Note: the PDK is modified. The flow below ran on IHP SG13G2 with a modified .lib file, in which the cells' delays, pin capacitances and power were randomly rescaled. The results are therefore not those of the original IHP SG13G2. The other PDK files (.lef, .gds, wire RC) are unchanged.

`src/rtl/out_port.sv`:
```
// -----------------------------------------------------------------------------
// out_port
//   Output port stage fed by the control unit's OUT state. Every out_write
//   captures the bus into a live display copy (out_reg) and queues the word
//   for an external consumer over a valid/ready handshake. Queue storage is
//   the output register plus a circular buffer of DEPTH-1 entries, so the
//   total capacity is DEPTH words. A write that finds the queue full and no
//   pop in the same cycle is dropped (out_reg still updates).
//
//   Optional feature macro: OUT_PORT_STATUS_EN
//     defined   : out_level reports occupancy, overflow is a sticky drop flag
//                 (set wins over ovf_clr), ovf_clr is honoured.
//     undefined : out_level and overflow read 0, ovf_clr is ignored; queue
//                 behaviour and timing are identical.
//
// Ports
//   clk        in   system clock, rising edge
//   rst        in   synchronous active-high reset
//   out_write  in   capture strobe
//   bus        in   [DATA_W-1:0] system bus
//   out_reg    out  [DATA_W-1:0] last captured word
//   out_data   out  [DATA_W-1:0] head-of-queue word
//   out_valid  out  out_data is valid
//   out_ready  in   consumer accepts out_data
//   out_level  out  [$clog2(DEPTH):0] words held, 0..DEPTH
//   overflow   out  sticky dropped-capture flag
//   ovf_clr    in   clears overflow
// -----------------------------------------------------------------------------
module out_port #(
   parameter int DATA_W = 16,
   parameter int DEPTH  = 8
) (
   input  logic                     clk,
   input  logic                     rst,
   input  logic                     out_write,
   input  logic [DATA_W-1:0]        bus,
   output logic [DATA_W-1:0]        out_reg,
   output logic [DATA_W-1:0]        out_data,
   output logic                     out_valid,
   input  logic                     out_ready,
   output logic [$clog2(DEPTH):0]   out_level,
   output logic                     overflow,
   input  logic                     ovf_clr
);

   localparam int PW = $clog2(DEPTH);
   localparam int LW = PW + 1;

   localparam logic [PW-1:0] BUF_CAP  = PW'(DEPTH - 1);  // buffer entries
   localparam logic [PW-1:0] BUF_LAST = PW'(DEPTH - 2);  // last buffer index

   localparam logic [0:0] ST_EMPTY = 1'b0;
   localparam logic [0:0] ST_HOLD  = 1'b1;

   // Circular-buffer pointer advance with wrap at the last entry; the buffer
   // holds DEPTH-1 entries, so the wrap is explicit rather than natural.
   function automatic logic [PW-1:0] ptr_inc(input logic [PW-1:0] p);
      logic [PW-1:0] r;
      if (p == BUF_LAST) begin
         r = '0;
      end else begin
         r = p + PW'(1);
      end
      return r;
   endfunction

   logic [DATA_W-1:0] mem [0:DEPTH-2];
   logic [PW-1:0]     wr_ptr;
   logic [PW-1:0]     rd_ptr;
   logic [PW-1:0]     buf_cnt;
   logic [0:0]        state;

   logic [0:0]        state_nxt;
   logic [DATA_W-1:0] data_nxt;
   logic [PW-1:0]     wr_nxt;
   logic [PW-1:0]     rd_nxt;
   logic [PW-1:0]     cnt_nxt;
   logic              mem_we;
   logic              drop;
   logic              pop;

   assign pop       = out_valid & out_ready;
   assign out_valid = (state == ST_HOLD);

   // Next-state decode for the output stage and circular buffer.
   always_comb begin
      state_nxt = state;
      data_nxt  = out_data;
      wr_nxt    = wr_ptr;
      rd_nxt    = rd_ptr;
      cnt_nxt   = buf_cnt;
      mem_we    = 1'b0;
      drop      = 1'b0;
      case (state)
         ST_EMPTY: begin
            // Buffer is necessarily empty here: bypass straight to the output.
            if (out_write) begin
               data_nxt  = bus;
               state_nxt = ST_HOLD;
            end else begin
               state_nxt = ST_EMPTY;
            end
         end
         ST_HOLD: begin
            if (pop) begin
               if (buf_cnt == '0) begin
                  if (out_write) begin
                     data_nxt = bus;
                  end else begin
                     state_nxt = ST_EMPTY;
                  end
               end else begin
                  data_nxt = mem[rd_ptr];
                  rd_nxt   = ptr_inc(rd_ptr);
                  // With the buffer full, rd_ptr == wr_ptr: the head is read
                  // out before the non-blocking write replaces it.
                  if (out_write) begin
                     mem_we = 1'b1;
                     wr_nxt = ptr_inc(wr_ptr);
                  end else begin
                     cnt_nxt = buf_cnt - PW'(1);
                  end
               end
            end else begin
               if (out_write) begin
                  if (buf_cnt == BUF_CAP) begin
                     drop = 1'b1;
                  end else begin
                     mem_we  = 1'b1;
                     wr_nxt  = ptr_inc(wr_ptr);
                     cnt_nxt = buf_cnt + PW'(1);
                  end
               end else begin
                  state_nxt = ST_HOLD;
               end
            end
         end
         default: begin
            state_nxt = ST_EMPTY;
         end
      endcase
   end

   // Output stage, pointers, occupancy and display copy.
   always_ff @(posedge clk) begin
      if (rst) begin
         state    <= ST_EMPTY;
         out_data <= '0;
         out_reg  <= '0;
         wr_ptr   <= '0;
         rd_ptr   <= '0;
         buf_cnt  <= '0;
      end else begin
         state    <= state_nxt;
         out_data <= data_nxt;
         wr_ptr   <= wr_nxt;
         rd_ptr   <= rd_nxt;
         buf_cnt  <= cnt_nxt;
         if (out_write) begin
            out_reg <= bus;
         end else begin
            out_reg <= out_reg;
         end
      end
   end

   // Buffer storage; contents are qualified by buf_cnt so no reset is needed.
   always_ff @(posedge clk) begin
      if (mem_we) begin
         mem[wr_ptr] <= bus;
      end else begin
         mem[wr_ptr] <= mem[wr_ptr];
      end
   end

`ifdef OUT_PORT_STATUS_EN
   logic [LW-1:0] level;
   logic          ovf;

   assign out_level = level;
   assign overflow  = ovf;

   // Registered occupancy and sticky overflow; a drop beats a clear.
   always_ff @(posedge clk) begin
      if (rst) begin
         level <= '0;
         ovf   <= 1'b0;
      end else begin
         level <= {1'b0, cnt_nxt} + {{PW{1'b0}}, state_nxt};
         if (drop) begin
            ovf <= 1'b1;
         end else if (ovf_clr) begin
            ovf <= 1'b0;
         end else begin
            ovf <= ovf;
         end
      end
   end
`else
   logic [1:0] unused_status;

   assign unused_status = {ovf_clr, drop};
   assign out_level     = {LW{1'b0}};
   assign overflow      = 1'b0;
`endif

endmodule

```
`config.mk`:
```
export PLATFORM = ihp-sg13g2
export DESIGN_NAME = out_port
export DESIGN_NICKNAME = d
export VERILOG_FILES = /design/src/rtl/out_port.sv
export SDC_FILE = /design/constraint.sdc
export NUM_CORES = 1
export LEC_CHECK = 0
export BUFFER_PORTS_ARGS = -buffer_cell sg13g2_buf_2
export CAP_MARGIN = 20
export CORE_ASPECT_RATIO = 0.9
export CORE_MARGIN = 35
export CORE_UTILIZATION = 53
export DETAILED_ROUTE_END_ITERATION = 10
export LIB_FILES = /design/modified/sg13g2_stdcell_typ_1p20V_25C.lib
export PLACE_DENSITY = 0.77
export SLEW_MARGIN = 20
export SYNTH_ARGS = -nofsm -noshare
export SYNTH_HDL_FRONTEND = slang
export SYNTH_SLANG_ARGS = --single-unit
```
`constraint.sdc`:
```
create_clock -name clk -period 1.4 [get_ports clk]
set_input_delay 0.07 -clock clk [delete_from_list [all_inputs] [get_ports clk]]
set_output_delay 0.07 -clock clk [all_outputs]
set_load 0.02 [all_outputs]
```
`ihp-sg13g2_excerpts/config.mk`:
```
# Some lines of ihp-sg13g2/config.mk
# A value set with ?= is a default, which the design's own settings replace.
export DONT_USE_CELLS += \
sg13g2_lgcp_1 \
sg13g2_sighold \
sg13g2_slgcp_1 \
sg13g2_dfrbp_2
export MIN_ROUTING_LAYER    ?= Metal2
export MAX_ROUTING_LAYER    ?= Metal5
```
`ihp-sg13g2_excerpts/tech.lef`:
```
# Some lines of ihp-sg13g2/lef/sg13g2_tech.lef
LAYER Metal2
  TYPE ROUTING ;
  DIRECTION VERTICAL ;
  PITCH 0.48 ;
  WIDTH 0.20 ;
END Metal2
LAYER Metal3
  TYPE ROUTING ;
  DIRECTION HORIZONTAL ;
  PITCH 0.42 ;
  WIDTH 0.20 ;
END Metal3
LAYER Metal4
  TYPE ROUTING ;
  DIRECTION VERTICAL ;
  PITCH 0.48 ;
  WIDTH 0.20 ;
END Metal4
LAYER Metal5
  TYPE ROUTING ;
  DIRECTION HORIZONTAL ;
  PITCH 0.42 ;
  WIDTH 0.20 ;
END Metal5
# Some lines of ihp-sg13g2/lef/sg13g2_stdcell.lef
SITE CoreSite
  CLASS CORE ;
  SIZE 0.48 BY 3.78 ;
END CoreSite
```
`ihp-sg13g2_excerpts/setRC.tcl`:
```
# Some lines of ihp-sg13g2/setRC.tcl
# Resistance in kohm and capacitance in pF, per um of wire. Final timing uses extracted values instead.
set_layer_rc -layer Metal2 -resistance 2.53519E-03 -capacitance 1.69121E-04
set_layer_rc -layer Metal3 -resistance 1.54329E-03 -capacitance 1.82832E-04
set_layer_rc -layer Metal4 -resistance 6.31424E-04 -capacitance 1.66454E-04
set_layer_rc -layer Metal5 -resistance 6.84051E-04 -capacitance 8.57431E-05
set_wire_rc -signal -resistance 2.07259E-03 -capacitance 1.73072E-04
set_wire_rc -clock -resistance 2.48603E-03 -capacitance 1.44812E-04
```
`ihp-sg13g2_excerpts/modified/cells.lib`:
```
/* modified .lib (not the original values) */
/* An excerpt, not the whole library; the values are the modified ones that the flow read. Cells:
   for some kinds of gate, the type with the most total area after synthesis (run 1). It also covers
   part of the worst setup path after synthesis (run 1). Some of that path's arcs have their delay
   table, with only the index points near the path's slews and loads. Of an arc's conditions, only
   those that set its delay on the path are kept. The other tables are samples, cut to their first
   index points. Everything else is left out. */
/* /design/modified/sg13g2_stdcell_typ_1p20V_25C.lib (modified) */
library (sg13g2_stdcell_typ_1p20V_25C) {
  delay_model : table_lookup;
  capacitive_load_unit (1,pf);
  leakage_power_unit : "1pW";
  time_unit : "1ns";
  voltage_unit : "1V";
  input_threshold_pct_fall : 50;
  input_threshold_pct_rise : 50;
  nom_voltage : 1.2;
  output_threshold_pct_fall : 50;
  output_threshold_pct_rise : 50;
  slew_lower_threshold_pct_fall : 20;
  slew_lower_threshold_pct_rise : 20;
  slew_upper_threshold_pct_fall : 80;
  slew_upper_threshold_pct_rise : 80;
  power_lut_template (POWER_7x7ds1) {
    variable_1 : input_transition_time;
    variable_2 : total_output_net_capacitance;
  }
  lu_table_template (TIMING_DELAY_7x7ds1) {
    variable_1 : input_net_transition;
    variable_2 : total_output_net_capacitance;
  }
  power_lut_template (passive_POWER_7x1ds1) {
    variable_1 : input_transition_time;
  }
  cell (sg13g2_a21oi_1) {
    area : 9.072;
    cell_leakage_power : 149.965;
    pin (Y) {
      direction : "output";
      function : "!((A1*A2)+B1)";
      max_capacitance : 0.3;
    }
    pin (A1) {
      direction : "input";
      capacitance : 0.00301392;
    }
    pin (A2) {
      direction : "input";
      capacitance : 0.00304949;
    }
    pin (B1) {
      direction : "input";
      capacitance : 0.00287829;
    }
  }
  cell (sg13g2_a221oi_1) {
    area : 14.5152;
    pin (Y) {
      direction : "output";
      function : "!((A1*A2)+(B1*B2)+C1)";
      max_capacitance : 0.3;
      timing () {
        related_pin : "A2";
        timing_sense : negative_unate;
        timing_type : combinational;
        when : "(A1 * B1 * !B2 * !C1)";
        cell_rise (TIMING_DELAY_7x7ds1) {
          index_1 ("0.0186, 0.0966");
          index_2 ("0.001, 0.0234, 0.039");
          values ( \
            "0.125738, 0.337376, 0.48284", \
            "0.157821, 0.370791, 0.516474" \
          );
        }
      }
    }
    pin (A1) {
      direction : "input";
      capacitance : 0.00296655;
    }
    pin (A2) {
      direction : "input";
      capacitance : 0.00300247;
    }
    pin (B1) {
      direction : "input";
      capacitance : 0.00292453;
    }
    pin (B2) {
      direction : "input";
      capacitance : 0.00302059;
    }
    pin (C1) {
      direction : "input";
      capacitance : 0.0028559;
    }
  }
  cell (sg13g2_and2_1) {
    area : 9.072;
    cell_leakage_power : 118.345;
    pin (X) {
      direction : "output";
      function : "(A*B)";
      max_capacitance : 0.3;
      timing () {
        related_pin : "B";
        timing_sense : positive_unate;
        timing_type : combinational;
        cell_fall (TIMING_DELAY_7x7ds1) {
          index_1 ("0.0186, 0.0966");
          index_2 ("0.001, 0.0234");
          values ( \
            "0.0651315, 0.125043", \
            "0.103208, 0.164318" \
          );
        }
      }
    }
    pin (A) {
      direction : "input";
      capacitance : 0.00348331;
    }
    pin (B) {
      direction : "input";
      capacitance : 0.00347448;
    }
  }
  cell (sg13g2_buf_16) {
    area : 45.36;
    cell_leakage_power : 997.481;
    pin (X) {
      direction : "output";
      function : "A";
      max_capacitance : 4.8;
    }
    pin (A) {
      direction : "input";
      capacitance : 0.0238699;
    }
  }
  cell (sg13g2_buf_4) {
    area : 14.5152;
    pin (X) {
      direction : "output";
      function : "A";
      max_capacitance : 1.2;
      timing () {
        related_pin : "A";
        timing_sense : positive_unate;
        timing_type : combinational;
        cell_rise (TIMING_DELAY_7x7ds1) {
          index_1 ("0.0966, 0.174, 0.3294");
          index_2 ("0.001, 0.0936");
          values ( \
            "0.109185, 0.183673", \
            "0.137807, 0.214694", \
            "0.180436, 0.262528" \
          );
        }
      }
    }
    pin (A) {
      direction : "input";
      capacitance : 0.00518301;
    }
  }
  cell (sg13g2_dfrbpq_1) {
    area : 48.9888;
    cell_leakage_power : 740.248;
    pin (Q) {
      direction : "output";
      function : "IQ";
      max_capacitance : 0.3;
      timing () {
        related_pin : "CLK";
        timing_sense : non_unate;
        timing_type : rising_edge;
        cell_fall (TIMING_DELAY_7x7ds1) {
          index_1 ("0.0186, 0.0966, 0.174");
          index_2 ("0.001, 0.0234, 0.039");
          values ( \
            "0.189771, 0.257215, 0.299789", \
            "0.23603, 0.303629, 0.346372", \
            "0.267128, 0.334692, 0.377387" \
          );
        }
      }
    }
    pin (CLK) {
      direction : "input";
      capacitance : 0.00379446;
      internal_power () {
        rise_power (passive_POWER_7x1ds1) {
          index_1 ("0.0186, 0.0966");
          values ( \
            "0.0106049, 0.0102341" \
          );
        }
      }
    }
    pin (D) {
      direction : "input";
      capacitance : 0.00194488;
    }
    pin (RESET_B) {
      direction : "input";
      capacitance : 0.00696872;
    }
    ff (IQ,IQN) {
      clear : "RESET_B'";
      clocked_on : "CLK";
      next_state : "D";
    }
  }
  cell (sg13g2_inv_1) {
    area : 5.4432;
    cell_leakage_power : 51.0326;
    pin (Y) {
      direction : "output";
      function : "!(A)";
      max_capacitance : 0.3;
      timing () {
        related_pin : "A";
        timing_sense : negative_unate;
        timing_type : combinational;
        cell_rise (TIMING_DELAY_7x7ds1) {
          index_1 ("0.0186, 0.0966");
          index_2 ("0.001, 0.0234, 0.039");
          values ( \
            "0.0310527, 0.128194, 0.193487", \
            "0.0601484, 0.192342, 0.260236" \
          );
        }
      }
    }
    pin (A) {
      direction : "input";
      capacitance : 0.00289612;
    }
  }
  cell (sg13g2_mux2_1) {
    area : 18.144;
    cell_leakage_power : 312.851;
    pin (X) {
      direction : "output";
      function : "(!S*A0)+(S*A1)";
      max_capacitance : 0.3;
      timing () {
        related_pin : "S";
        timing_sense : negative_unate;
        timing_type : combinational;
        when : "(A0 * !A1)";
        cell_rise (TIMING_DELAY_7x7ds1) {
          index_1 ("0.0186, 0.0966, 0.174");
          index_2 ("0.001, 0.0234, 0.039");
          values ( \
            "0.174499, 0.279054, 0.345015", \
            "0.224783, 0.329496, 0.395478", \
            "0.256055, 0.360728, 0.426592" \
          );
        }
      }
      internal_power () {
        related_pin : "S";
        rise_power (POWER_7x7ds1) {
          index_1 ("0.0186, 0.0966");
          index_2 ("0.001, 0.0234, 0.039");
          values ( \
            "0.0111644, 0.0116326, 0.0116664", \
            "0.0110521, 0.0114965, 0.0115683" \
          );
        }
      }
    }
    pin (A0) {
      direction : "input";
      capacitance : 0.00283616;
    }
    pin (A1) {
      direction : "input";
      capacitance : 0.0029423;
    }
    pin (S) {
      direction : "input";
      capacitance : 0.00515132;
    }
  }
  cell (sg13g2_nand2_1) {
    area : 7.2576;
    cell_leakage_power : 116.181;
    pin (Y) {
      direction : "output";
      function : "!(A*B)";
      max_capacitance : 0.3;
      internal_power () {
        related_pin : "B";
        rise_power (POWER_7x7ds1) {
          index_1 ("0.0186, 0.0966");
          index_2 ("0.001, 0.0234, 0.039");
          values ( \
            "0.00141943, 0.00152679, 0.00150883", \
            "0.00130842, 0.00142773, 0.00143152" \
          );
        }
      }
    }
    pin (A) {
      direction : "input";
      capacitance : 0.00331882;
    }
    pin (B) {
      direction : "input";
      capacitance : 0.00342484;
    }
  }
  cell (sg13g2_nand3_1) {
    area : 9.072;
    pin (Y) {
      direction : "output";
      function : "!(A*B*C)";
      max_capacitance : 0.3;
      timing () {
        related_pin : "C";
        timing_sense : negative_unate;
        timing_type : combinational;
        cell_fall (TIMING_DELAY_7x7ds1) {
          index_1 ("0.0186, 0.0966");
          index_2 ("0.001, 0.0234");
          values ( \
            "0.0731534, 0.246417", \
            "0.106103, 0.286417" \
          );
        }
      }
    }
    pin (A) {
      direction : "input";
      capacitance : 0.00331174;
    }
    pin (B) {
      direction : "input";
      capacitance : 0.00346091;
    }
    pin (C) {
      direction : "input";
      capacitance : 0.00342605;
    }
  }
  cell (sg13g2_nor2_1) {
    area : 7.2576;
    cell_leakage_power : 101.167;
    pin (Y) {
      direction : "output";
      function : "!(A+B)";
      max_capacitance : 0.3;
      timing () {
        related_pin : "A";
        timing_sense : negative_unate;
        timing_type : combinational;
        cell_rise (TIMING_DELAY_7x7ds1) {
          index_1 ("0.0186, 0.0966");
          index_2 ("0.001, 0.0234, 0.039");
          values ( \
            "0.0457232, 0.18848, 0.286339", \
            "0.0715156, 0.222404, 0.320592" \
          );
        }
      }
    }
    pin (A) {
      direction : "input";
      capacitance : 0.00316231;
    }
    pin (B) {
      direction : "input";
      capacitance : 0.00303582;
    }
  }
  cell (sg13g2_o21ai_1) {
    area : 9.072;
    cell_leakage_power : 159.566;
    pin (Y) {
      direction : "output";
      function : "!((A1+A2)*B1)";
      max_capacitance : 0.3;
      timing () {
        related_pin : "A1";
        timing_sense : negative_unate;
        timing_type : combinational;
        cell_rise (TIMING_DELAY_7x7ds1) {
          index_1 ("0.0186, 0.0966, 0.174");
          index_2 ("0.001, 0.0234, 0.039");
          values ( \
            "0.0715204, 0.239281, 0.354153", \
            "0.102023, 0.273954, 0.389129", \
            "0.121856, 0.303629, 0.419225" \
          );
        }
      }
    }
    pin (A1) {
      direction : "input";
      capacitance : 0.0034727;
    }
    pin (A2) {
      direction : "input";
      capacitance : 0.00344082;
    }
    pin (B1) {
      direction : "input";
      capacitance : 0.00330592;
    }
  }
  cell (sg13g2_or2_1) {
    area : 9.072;
    cell_leakage_power : 136.725;
    pin (X) {
      direction : "output";
      function : "(A+B)";
      max_capacitance : 0.3;
      timing () {
        related_pin : "A";
        timing_sense : positive_unate;
        timing_type : combinational;
        cell_rise (TIMING_DELAY_7x7ds1) {
          index_1 ("0.0186, 0.0966, 0.174");
          index_2 ("0.001, 0.0234");
          values ( \
            "0.0462207, 0.10032", \
            "0.0766949, 0.131223", \
            "0.0963475, 0.151588" \
          );
        }
      }
    }
    pin (A) {
      direction : "input";
      capacitance : 0.0029625;
    }
    pin (B) {
      direction : "input";
      capacitance : 0.00275654;
    }
  }
  cell (sg13g2_tiehi) {
    area : 7.2576;
    cell_leakage_power : 48.7755;
    pin (L_HI) {
      direction : "output";
      function : "1";
    }
  }
}
```
The following results are with the modified .lib, not the original.
==> Cells and area after synthesis (run 1), for the excerpt's cell types <==
{ "synth_cells_by_type": {"columns": ["lib_cell", "n", "area_um2"], "rows": [
  ["dfrbpq_1", 157, 7691.2],
  ["mux2_1", 142, 2576.4],
  ["nand2_1", 52, 377.4],
  ["nand3_1", 38, 344.7],
  ["buf_16", 6, 272.2],
  ["a21oi_1", 29, 263.1],
  ["buf_4", 9, 130.6],
  ["nor2_1", 9, 65.3],
  ["a221oi_1", 4, 58.1],
  ["or2_1", 5, 45.4],
  ["o21ai_1", 3, 27.2],
  ["inv_1", 4, 21.8],
  ["and2_1", 2, 18.1],
  ["tiehi", 1, 7.3],
  ["other types (18)", 109, 1539.9],
  ["total", 570, 13438.7]
]} }

==> Cell delays on the worst setup path before layout (run 1) <==
Ideal clock, no wire load.
{ "synth_path_start": {"path_type": "reg2reg", "launch_clock_arrival_ns": 0.0000} }
{ "synth_path_arcs": {"columns": ["lib_cell", "arc", "edges", "input_transition_ns", "output_load_pF", "arc_delay_ns", "out_arrival_ns"], "rows": [
  ["dfrbpq_1", "CLK->Q", "rise->fall", 0.0000, 0.0235, 0.2463, 0.2463],
  ["buf_16", "A->X", "fall->fall", 0.0971, 0.0287, 0.1022, 0.3485],
  ["and2_1", "B->X", "fall->fall", 0.0233, 0.0030, 0.0726, 0.4211],
  ["a221oi_1", "A2->Y", "fall->rise", 0.0245, 0.0126, 0.2374, 0.6586],
  ["buf_4", "A->X", "rise->rise", 0.2377, 0.0330, 0.1826, 0.8412],
  ["nand3_1", "C->Y", "rise->fall", 0.0564, 0.0050, 0.1204, 0.9615],
  ["buf_4", "A->X", "fall->fall", 0.0977, 0.0541, 0.1335, 1.0950],
  ["buf_16", "A->X", "fall->fall", 0.0549, 0.0510, 0.0867, 1.1816],
  ["mux2_1", "S->X", "fall->rise", 0.0258, 0.0019, 0.1835, 1.3651]
]} }
{ "synth_path_end": {"arrival_time_ns": 1.3651, "required_ns": 1.2482, "slack_ns": -0.1169} }

The following results are with the modified .lib, not the original.
==> out/summary.txt, run 1 <==
status: finished, violations left
failing checks: max-fanout violations, negative setup slack
Static Leak: 569 nW
Routed Antenna Nets: 0
Initial Util: 54.4%
Tmin final: 1.57 ns
FF/Latch Area: 7700 um^2
Die Span Y: 221 um
Final Power: 13.4 mW
number of placement rows: 39
core area: 24700 um^2
r2r endpoint: mem[2][3]
Critical Path Start Type: flop
clk buf depth: 3
Hold Vio Cnt, Final: 0
Slew HR: 91.2%
antenna diode count: 0
Hold Path Class: in2reg
Ports: 59
Sink Count: 157
Slew Viols, Final: 0
antenna violations before repair: 0
htree depth: 5
PwrDens: 767 nW/um^2
Worst Skew: 0.00503 ns
Mapped Cells: 570
first drt pass iteration count: 4
worst vdd ir: 0.0186 V
Hold Path Stages: 4
RSZ-0062 raised after global routing: yes
Tap Count: 0
max-fanout violation count: 1
max reg flops: 112
GRT overflow: 0
DP HPWL: 18700 um
R2R Setup Slk: -0.17 ns
routed length on Metal2: 14800 um
Synth Warn #: 1
Final period util: 112%
CP max stage delay: 0.24 ns
synthesized flop and latch total: 157
# Max-Cap Violations: 0
worst hold slack: 0.0339 ns
maximum net fanout on the critical path: 8
post-route worst setup slack: -0.174 ns
Worst Hold End: out_reg[15]
CP Cell Sequence: and2_1 > a221oi_1 > buf_2 > buf_2 > nand3_1 > buf_2 > buf_8 > mux2_1
layout cell share with drive strength beyond 1: 19.6%
worst-margin pin slew: 0.222 ns
critical path class: reg2reg
CTS tree: done
Worst EP arrival: 1.82 ns
die area: 52600 um^2
Critical Path Most Common Cell: buf_2
Clock Latency Late Sink: 0.41 ns
Synth Cell Area: 13400 um^2
largest net degree at the start of global routing: 17
P&R area growth vs syn: 30.0%
crit end category: flop
die span in x: 238 um
PortBufs: 52
global placer's final weighted congestion: 0.507
distinct cell type count after synthesis: 32
Routed WL per cell: 29.8 um
# fillers: 1001
beginning of the worst hold path: out_write
sequential fraction of the synthesis area: 57.2%
vias per std cell: 5.71
slowest cell on the critical path: dfrbpq_2
Avg Inst Size Synth: 23.6 um^2
wire length on Metal3: 11100 um
first-pass GRT wire length: 40200 um
commonest non-fill, non-tap cell in the layout: tiehi
DR DRC count: 0
vias in the first global route: 5490
FF-to-FF Start: buf_cnt[1]
Detailed Route WL: 26500 um
fmax: 635 MHz
setup TNS: -11.42 ns
most frequent cells in the layout: tiehi, dfrbpq_1, mux2_1
Final Cell Area: 17500 um^2
final setup vio count: 112
Post-DP Area: 15100 um^2
Metal4 routed WL: 538 um
total track usage: 6.62%
clk slew on worst S/H paths: 0.03 ns
Num CTS Buffers: 49
root buffer cell: buf_8
CP required: 1.65 ns
NumNets Final: 909
Detailed Route Iter0 Violations: 333
Vias: 5073
R2R depth: 8
area of the multi-input gates: 4940 um^2
## cell families (layout without fill, tap and decap cells)
kind of cell           after synthesis  in the layout  share of synthesized area, %
other                                2            162                         0.108
AOI/OAI and AO/OA                   54             54                          4.09
and+or+nand+nor                    129            129                          8.21
buffers and inverters               66            225                          6.06
muxes                              162            162                          24.3
DFF                                157            157                          57.2
## through the flow
step,setup WS (ns),std cells,utilization [%]
final,-0.174,889,70.7
after global routing,-0.262,889,70.7
after CTS,-0.163,883,70.0
after detailed placement,-0.258,806,61.1
after global placement,-0.274,806,61.1
after floorplan,-0.0671,730,-
## final cells by class
class | count | share of cell area, %
sequential | 157 | 44.1
inverter | 6 | 0.208
tie | 162 | 6.73
multi-input combinational | 345 | 28.3
clock buffer | 52 | 8.77
timing repair buffer | 167 | 11.9
## where the power goes
part	switching (mW)	internal, mW
combinational	0.354	0.428
sequential	0.105	6.17
clock	1.93	4.41
## worst max-delay path: cells and delay by family, from the launching register on
kind	cells	cell delay [ns]
buffers and inverters	4	0.54
muxes	1	0.23
and+or+nand+nor	2	0.19
DFF	1	0.24
AOI/OAI and AO/OA	1	0.22
## repair_timing
| item | in CTS | in global routing |
|---|---|---|
| pin swaps | 3 | 9 |
| setup endpoints to repair | 122 | 130 |
| gates resized for setup | 37 | 15 |
| setup buffers | 8 | 6 |
| hold endpoints to repair | 30 | 0 |
| hold buffers | 17 | 0 |
## routing by layer
metal	GRT usage, %	part of all wire [%]	vias up
Metal1	-	-	2644
Metal2	16.9	56	2343
Metal3	10.3	42	84
Metal4	0.0165	2.0	2
Metal5	0	0.15	-
## cells in the mapped netlist
cell type	instances	area share, %
tielo	1	0.054
nor2_1	9	0.49
nor4_2	2	0.32
mux2_2	4	0.59
a221oi_1	4	0.43
mux2_1	142	19
nor2b_1	5	0.34
nor3_1	5	0.34
a21oi_1	29	2.0
buf_2	18	1.2
nand3b_1	1	0.095
buf_8	1	0.18
and2_1	2	0.14
inv_2	2	0.11
nor4_1	1	0.081
or4_1	1	0.11
o21ai_1	3	0.20
a22oi_1	15	1.2
inv_1	4	0.16
or2_1	5	0.34
nand3_1	38	2.6
tiehi	1	0.054
nand4_1	2	0.16
or3_1	1	0.095
nand2_1	52	2.8
nand2b_1	5	0.34
dfrbpq_1	157	57
mux4_1	16	4.5
buf_1	26	1.4
buf_16	6	2.0
a21o_1	3	0.28
buf_4	9	0.97
## worst max path at each step
stage	startpoint	endpoint	slack (ns)
2_1_floorplan	buf_cnt[1]	mem[6][10]	-0.07
3_3_place_gp	buf_cnt[0]	mem[4][1]	-0.27
3_5_place_dp	buf_cnt[0]	mem[4][15]	-0.26
4_1_cts	buf_cnt[1]	mem[5][14]	-0.16
5_1_grt	buf_cnt[1]	mem[5][9]	-0.26
6_report	buf_cnt[1]	mem[2][3]	-0.17
No activity file was read; power rests on OpenSTA's default activity.
==> run 2: changes to the inputs <==
--- a/config.mk
+++ b/config.mk
@@ -9,10 +9,10 @@
 export CAP_MARGIN = 20
 export CORE_ASPECT_RATIO = 0.9
 export CORE_MARGIN = 35
-export CORE_UTILIZATION = 53
+export CORE_UTILIZATION = 30
 export DETAILED_ROUTE_END_ITERATION = 10
 export LIB_FILES = /design/modified/sg13g2_stdcell_typ_1p20V_25C.lib
-export PLACE_DENSITY = 0.77
+export REMOVE_ABC_BUFFERS = 1
 export SLEW_MARGIN = 20
 export SYNTH_ARGS = -nofsm -noshare
 export SYNTH_HDL_FRONTEND = slang
The following results are with the modified .lib, not the original.
==> run 2 against run 1 <==
Against the previous run: the flow still finishes with violations (max-fanout violations, negative setup slack); worst setup slack improved by 0.050 ns; routed wire length fell by 0.55%; register-to-register slack improved by 0.05 ns; total power fell by 0.29%; sequential share of layout area barely moved; non-clock buffer count rose by 10; sequential cell count did not move; global-route usage fell by 2.2 points; critical endpoint is now mem[1][4]; largest power group unchanged.
==> out/summary.txt, run 2 (same netlist as run 1, synthesis figures left out) <==
Tmin final: 1.52 ns (-0.0503 ns)
Hold Path Stages: 5 (+1)
r2r endpoint: mem[1][4]
Worst Skew: 0.0267 ns (+0.0216 ns)
worst-margin pin slew: 0.229 ns (+0.00685 ns)
beginning of the worst hold path: out_ready
Critical Path Start Type: flop
Num CTS Buffers: 49 (unchanged)
Hold Vio Cnt, Final: 0 (unchanged)
NumNets Final: 919 (+1.1%)
clk slew on worst S/H paths: 0.03 ns (about the same)
vias per std cell: 5.44 (-4.7%)
critical path class: reg2reg
Tap Count: 0 (unchanged)
crit path buf inv count: 4 (unchanged)
post-placement cell count: 804 (-0.25%)
Flop pwr share: 46.9% (about the same)
PortBufs: 52 (unchanged)
clk buf depth: 3 (unchanged)
root buffer cell: buf_8
fmax: 656 MHz (+3.3%)
post-route worst setup slack: -0.124 ns (+0.0503 ns)
failing checks: max-fanout violations, negative setup slack
max reg flops: 112 (unchanged)
Switching Share: 17.5% (-0.27 points)
Vias: 4887 (-3.7%)
Worst Hold End: buf_cnt[2]
Hold Path Class: in2reg
first-pass GRT wire length: 39400 um (-2.2%)
Detailed Route Iter0 Violations: 189 (-43%)
status: finished, violations left
core area: 43800 um^2 (+77%)
Clock Latency Late Sink: 0.43 ns (+0.02 ns)
slowest cell on the critical path: dfrbpq_2
Core Util, Final: 39.8% (-31 points)
# Max-Cap Violations: 0 (unchanged)
CP Cell Sequence: and2_1 > a221oi_1 > buf_2 > buf_1 > nand3_1 > buf_4 > buf_8 > mux2_1
antenna violations before repair: 0 (unchanged)
global placer's final weighted congestion: 0.491 (-3.0%)
final setup vio count: 96 (-14%)
Slew Viols, Final: 0 (unchanged)
most frequent cells in the layout: tiehi, dfrbpq_1, mux2_1
layout cell share with drive strength beyond 1: 19.9% (+0.34 points)
Ports: 59 (unchanged)
R2R depth: 8 (unchanged)
die span in x: 293 um (+23%)
Crit. path cell count: 8 (unchanged)
Initial Util: 30.7% (-24 points)
Routed WL per cell: 29.3 um (-1.7%)
PwrDens: 766 nW/um^2 (-0.17%)
max-fanout violation count: 1 (unchanged)
crit end category: flop
CP max stage delay: 0.24 ns (about the same)
largest net degree at the start of global routing: 17 (unchanged)
DP HPWL: 19500 um (+4.2%)
Clock power frac: 47.3% (about the same)
power share of the combinational group: 5.8% (about the same)
vias in the first global route: 5315 (-3.2%)
Sink Count: 157 (unchanged)
worst vdd ir: 0.0187 V (+0.53%)
antenna diode count: 0 (unchanged)
die area: 79400 um^2 (+51%)
commonest non-fill, non-tap cell in the layout: tiehi
CTS tree: done
Worst EP arrival: 1.80 ns (-0.02 ns)
RSZ-0062 raised after global routing: yes
CP required: 1.67 ns (+0.02 ns)
Static Leak: 1550 nW (+170%)
Slew HR: 90.9% (-0.27 points)
P&R area growth vs syn: 29.8%
maximum net fanout on the critical path: 6 (-2)
R2R Setup Slk: -0.12 ns (+0.05 ns)
GRT overflow: 0 (unchanged)
Routed Antenna Nets: 0 (unchanged)
DR DRC count: 0 (unchanged)
Final period util: 109% (-3.6 points)
total track usage: 4.40% (-2.2 points)
FF-to-FF Start: buf_cnt[2]
Pint: 11.0 mW (about the same)
sw power: 2.34 mW (-1.8%)
Worst path top cell family by delay: buffers and inverters
Die Span Y: 271 um (+22%)
Finished Layout Cells: 899 (+1.1%)
first drt pass iteration count: 4 (unchanged)
number of placement rows: 52 (+33%)
htree depth: 5 (unchanged)
Detailed Route WL: 26400 um (-0.55%)
run 2: cell count changes in the layout (fill, tap and decap cells not counted):
cell,previous run,this run
nor3_1,4,5
nor3_2,1,0
buf_2,73,75
dfrbpq_1,151,153
nor2_1,9,8
nor2_2,0,1
buf_8,50,53
buf_4,11,18
dfrbpq_2,6,4
buf_16,22,17
buf_1,46,49
run 2: tightest hold or removal path: stages:
cell,delay [ns]
buf_2,0.07
buf_1,0.14
nor2b_1,0.06
nand4_1,0.08
a21oi_1,0.07
run 2: per-stage QoR:
| step | setup TNS (ns) | setup WS (ns) | hold slack [ns] | total power, mW | area [um^2] |
|---|---|---|---|---|---|
| 3_5_place_dp | -7.75 | -0.153 | 0.290 | 7.03 | 15100 |
| 2_1_floorplan | -131.16 | -1.24 | 0.134 | 6.75 | 13800 |
| 3_3_place_gp | -5.76 | -0.110 | 0.286 | 7.02 | 15100 |
| 4_1_cts | -3.84 | -0.108 | 0.0854 | 13.4 | 17100 |
| 5_1_grt | -16.41 | -0.217 | 0.108 | 13.7 | 17400 |
| 6_report | -4.52 | -0.124 | 0.119 | 13.4 | 17400 |
run 2: layout make-up:
type	count	area (um^2)
fill	2638	26300
sequential	157	7700
multi-input combinational	345	4940
timing repair buffer	177	2060
clock buffer	52	1530
tie	162	1180
inverter	6	36.3
run 2: power groups by stage:
stage	registers [mW]	logic, mW	clock network, mW
6_report	6.26	0.776	6.32
5_1_grt	6.28	0.848	6.59
4_1_cts	6.26	0.765	6.36
3_5_place_dp	6.31	0.719	0
3_3_place_gp	6.31	0.714	0
2_1_floorplan	6.32	0.431	0
run 2: metal layers:
metal / track usage (%) / vias up / wire, um
Metal2: 10.3 / 2200 / 14200
Metal5: 0 / - / 0
Metal4: 0 / 0 / 118
Metal1: - / 2669 / -
Metal3: 7.58 / 18 / 12000
run 2: how the worst max path moves through the flow:
| stage | start | to | slack [ns] |
|---|---|---|---|
| after floorplan | buf_cnt[0] | mem[5][0] | -1.24 |
| after global placement | buf_cnt[2] | mem[4][11] | -0.11 |
| final | buf_cnt[2] | mem[1][4] | -0.12 |
| after detailed placement | buf_cnt[2] | mem[4][10] | -0.15 |
| after CTS | buf_cnt[0] | mem[2][6] | -0.11 |
| after global routing | buf_cnt[2] | mem[1][6] | -0.22 |
run 2: timing repair:
item | CTS | global route
hold buffers | 17 | 0
endpoints found under the setup margin | 116 | 132
cloned | 0 | 0
resized for setup | 16 | 25
pin swaps | 4 | 8
endpoints found under the hold margin | 27 | 0
setup buffers | 7 | 21
==> run 3: changes to the inputs <==
--- a/config.mk
+++ b/config.mk
@@ -8,8 +8,9 @@
 export BUFFER_PORTS_ARGS = -buffer_cell sg13g2_buf_2
 export CAP_MARGIN = 20
 export CORE_ASPECT_RATIO = 0.9
-export CORE_MARGIN = 35
+export CORE_MARGIN = 18
 export CORE_UTILIZATION = 30
+export CTS_BUF_LIST = sg13g2_buf_4 sg13g2_buf_8
 export DETAILED_ROUTE_END_ITERATION = 10
 export LIB_FILES = /design/modified/sg13g2_stdcell_typ_1p20V_25C.lib
 export REMOVE_ABC_BUFFERS = 1
The following results are with the modified .lib, not the original.
==> run 3 against run 2 <==
Against the previous run: the flow still finishes with violations (max-fanout violations, negative setup slack); routed wire length is 5.3% lower; cell count fell by 1.0%; total power down 9.9%; clock power decreased by 21%; worst setup slack got worse by 0.032 ns; utilization is 0.91 points lower; sequential share of layout area is 1.0 points higher; sequential power is essentially flat; first-iteration DRC count fell by 26%; global-route usage grew 1.1 points; via count is 0.47% higher; count of clock-buffer cells in the layout decreased by 3; highest routed layer unchanged.
==> out/summary.txt, run 3 (same netlist as run 1, synthesis figures left out) <==
r2r endpoint: mem[4][4]
first-pass GRT wire length: 38500 um (-2.2%)
Ports: 59 (unchanged)
DP HPWL: 18400 um (-5.6%)
Worst Hold End: mem[0][10]
Post-DP Area: 15300 um^2 (+1.1%)
Detailed Route WL: 25000 um (-5.3%)
root buffer cell: buf_8
number of placement rows: 52 (unchanged)
crit end category: flop
NumNets Final: 910 (-0.98%)
pre-CTS setup slack: -0.226 ns (-0.0734 ns)
layout cell share with drive strength beyond 1: 19.2% (-0.70 points)
Hold Path Class: in2reg
Final Cell Area: 17000 um^2 (-2.3%)
# fillers: 2634 (-0.15%)
htree depth: 5 (unchanged)
GRT busiest layer: Metal2
DR DRC count: 0 (unchanged)
beginning of the worst hold path: bus[10]
Routed WL per cell: 28.1 um (-4.4%)
Tap Count: 0 (unchanged)
RSZ-0062 raised after global routing: yes
Sink Count: 157 (unchanged)
grt Metal4 use: 0.311% (+0.31 points)
global placer's final weighted congestion: 0.465 (-5.4%)
GRT overflow: 0 (unchanged)
Num CTS Buffers: 49 (unchanged)
maximum net fanout on the critical path: 8 (+2)
status: finished, violations left
Tmin final: 1.56 ns (+0.0316 ns)
failing checks: max-fanout violations, negative setup slack
vias per std cell: 5.52 (+1.5%)
max-fanout violation count: 1 (unchanged)
worst-margin pin slew: 0.285 ns (+0.0560 ns)
final setup vio count: 114 (+19%)
CP required: 1.57 ns (-0.10 ns)
P&R area growth vs syn: 26.8%
commonest non-fill, non-tap cell in the layout: tiehi
max reg flops: 112 (unchanged)
Hold Vio Cnt, Final: 0 (unchanged)
antenna diode count: 0 (unchanged)
die area: 61400 um^2 (-23%)
Slew HR: 88.6% (-2.2 points)
Slew Viols, Final: 0 (unchanged)
total track usage: 5.53% (+1.1 points)
die span in x: 259 um (-12%)
Static Leak: 1560 nW (+1.0%)
R2R Setup Slk: -0.16 ns (-0.03 ns)
Hold Path Stages: 2 (-3)
Core Util, Final: 38.9% (-0.91 points)
clk slew on worst S/H paths: 0.03 ns (about the same)
Worst EP arrival: 1.72 ns (-0.08 ns)
largest net degree at the start of global routing: 17 (unchanged)
CTS tree: done
Metal3 Usage GRT: 9.62% (+2.0 points)
antenna violations before repair: 0 (unchanged)
Final Power: 12.0 mW (-9.9%)
core area: 43800 um^2 (unchanged)
FF-to-FF Start: buf_cnt[1]
Routed Antenna Nets: 0 (unchanged)
Die Span Y: 237 um (-13%)
fmax: 643 MHz (-2.0%)
clk buf depth: 3 (unchanged)
worst hold slack: 0.0562 ns (-0.0629 ns)
post-route worst setup slack: -0.155 ns (-0.0316 ns)
Clock Latency Late Sink: 0.33 ns (-0.10 ns)
vias in the first global route: 5437 (+2.3%)
first drt pass iteration count: 4 (unchanged)
Vias: 4910 (+0.47%)
Final period util: 111% (+2.3 points)
worst vdd ir: 0.00720 V (-62%)
most frequent cells in the layout: tiehi, dfrbpq_1, mux2_1
critical path class: reg2reg
GR Util Metal2: 12.5% (+2.2 points)
PwrDens: 706 nW/um^2 (-7.8%)
Initial Util: 30.7% (unchanged)
Critical Path Start Type: flop
Worst Skew: 0.00693 ns (-0.0197 ns)
# Max-Cap Violations: 0 (unchanged)
Detailed Route Iter0 Violations: 140 (-26%)
R2R depth: 8 (unchanged)
PortBufs: 52 (unchanged)
==> run 3: cell count changes in the layout (fill, tap and decap cells not counted) <==
| cell | previous run | this run |
|---|---|---|
| buf_16 | 17 | 4 |
| buf_2 | 75 | 71 |
| inv_1 | 4 | 7 |
| buf_8 | 53 | 67 |
| buf_1 | 49 | 46 |
| nor2_2 | 1 | 0 |
| dlygate4sd3_1 | 17 | 14 |
| dfrbpq_1 | 153 | 154 |
| dfrbpq_2 | 4 | 3 |
| buf_4 | 18 | 15 |
| nor2_1 | 8 | 9 |
==> run 3: worst max-delay path, stage by stage, from the launching register on <==
cell      delay, ns
dfrbpq_2       0.23
and2_1         0.08
a221oi_1       0.20
buf_2          0.17
buf_2          0.10
nand3_1        0.17
buf_2          0.14
buf_8          0.09
mux2_1         0.21
==> run 3: timing repair <==
item / in CTS / in global routing
gates resized for setup: 29 / 19
endpoints found under the hold margin: 17 / 0
setup buffers: 13 / 3
pin swaps: 3 / 10
hold buffers: 14 / 0
setup endpoints to repair: 130 / 132
==> run 3: power breakdown <==
group / switching (mW) / total [mW] / internal (mW)
logic: 0.340 / 0.758 / 0.419
clock network: 1.72 / 5.01 / 3.29
registers: 0.0961 / 6.27 / 6.17
==> run 3: stage by stage <==
stage,setup TNS [ns],instances
2_1_floorplan,-131.16,670
3_3_place_gp,-15.27,812
3_5_place_dp,-16.18,812
4_1_cts,-12.24,890
5_1_grt,-20.48,890
6_report,-11.41,890
==> run 3: worst max-delay path by stage <==
stage	start	end	slack (ns)	cells after the start
3_5_place_dp	buf_cnt[1]	mem[5][3]	-0.23	6
3_3_place_gp	buf_cnt[1]	mem[6][6]	-0.21	7
4_1_cts	buf_cnt[0]	mem[4][4]	-0.19	8
5_1_grt	buf_cnt[1]	mem[4][4]	-0.24	8
2_1_floorplan	buf_cnt[0]	mem[5][0]	-1.24	4
6_report	buf_cnt[1]	mem[4][4]	-0.16	8
==> run 3: final cells by class <==
cell class | count | area [um^2] | share of cell area, %
clock buffer | 49 | 1160 | 6.78
clock inverter | 3 | 16.3 | 0.0958
timing repair buffer | 168 | 2030 | 11.9
inverter | 6 | 36.3 | 0.213
tie | 162 | 1180 | 6.90
sequential | 157 | 7700 | 45.2
multi-input combinational | 345 | 4930 | 28.9
==> run 3: per-layer routing <==
layer   part of all wire [%]  up-vias  routed length (um)
Metal1                     -     2652                   -
Metal3                    47       49               11700
Metal4                   1.1        0                 274
Metal2                    52     2209               13000
Metal5                     0        -                   0
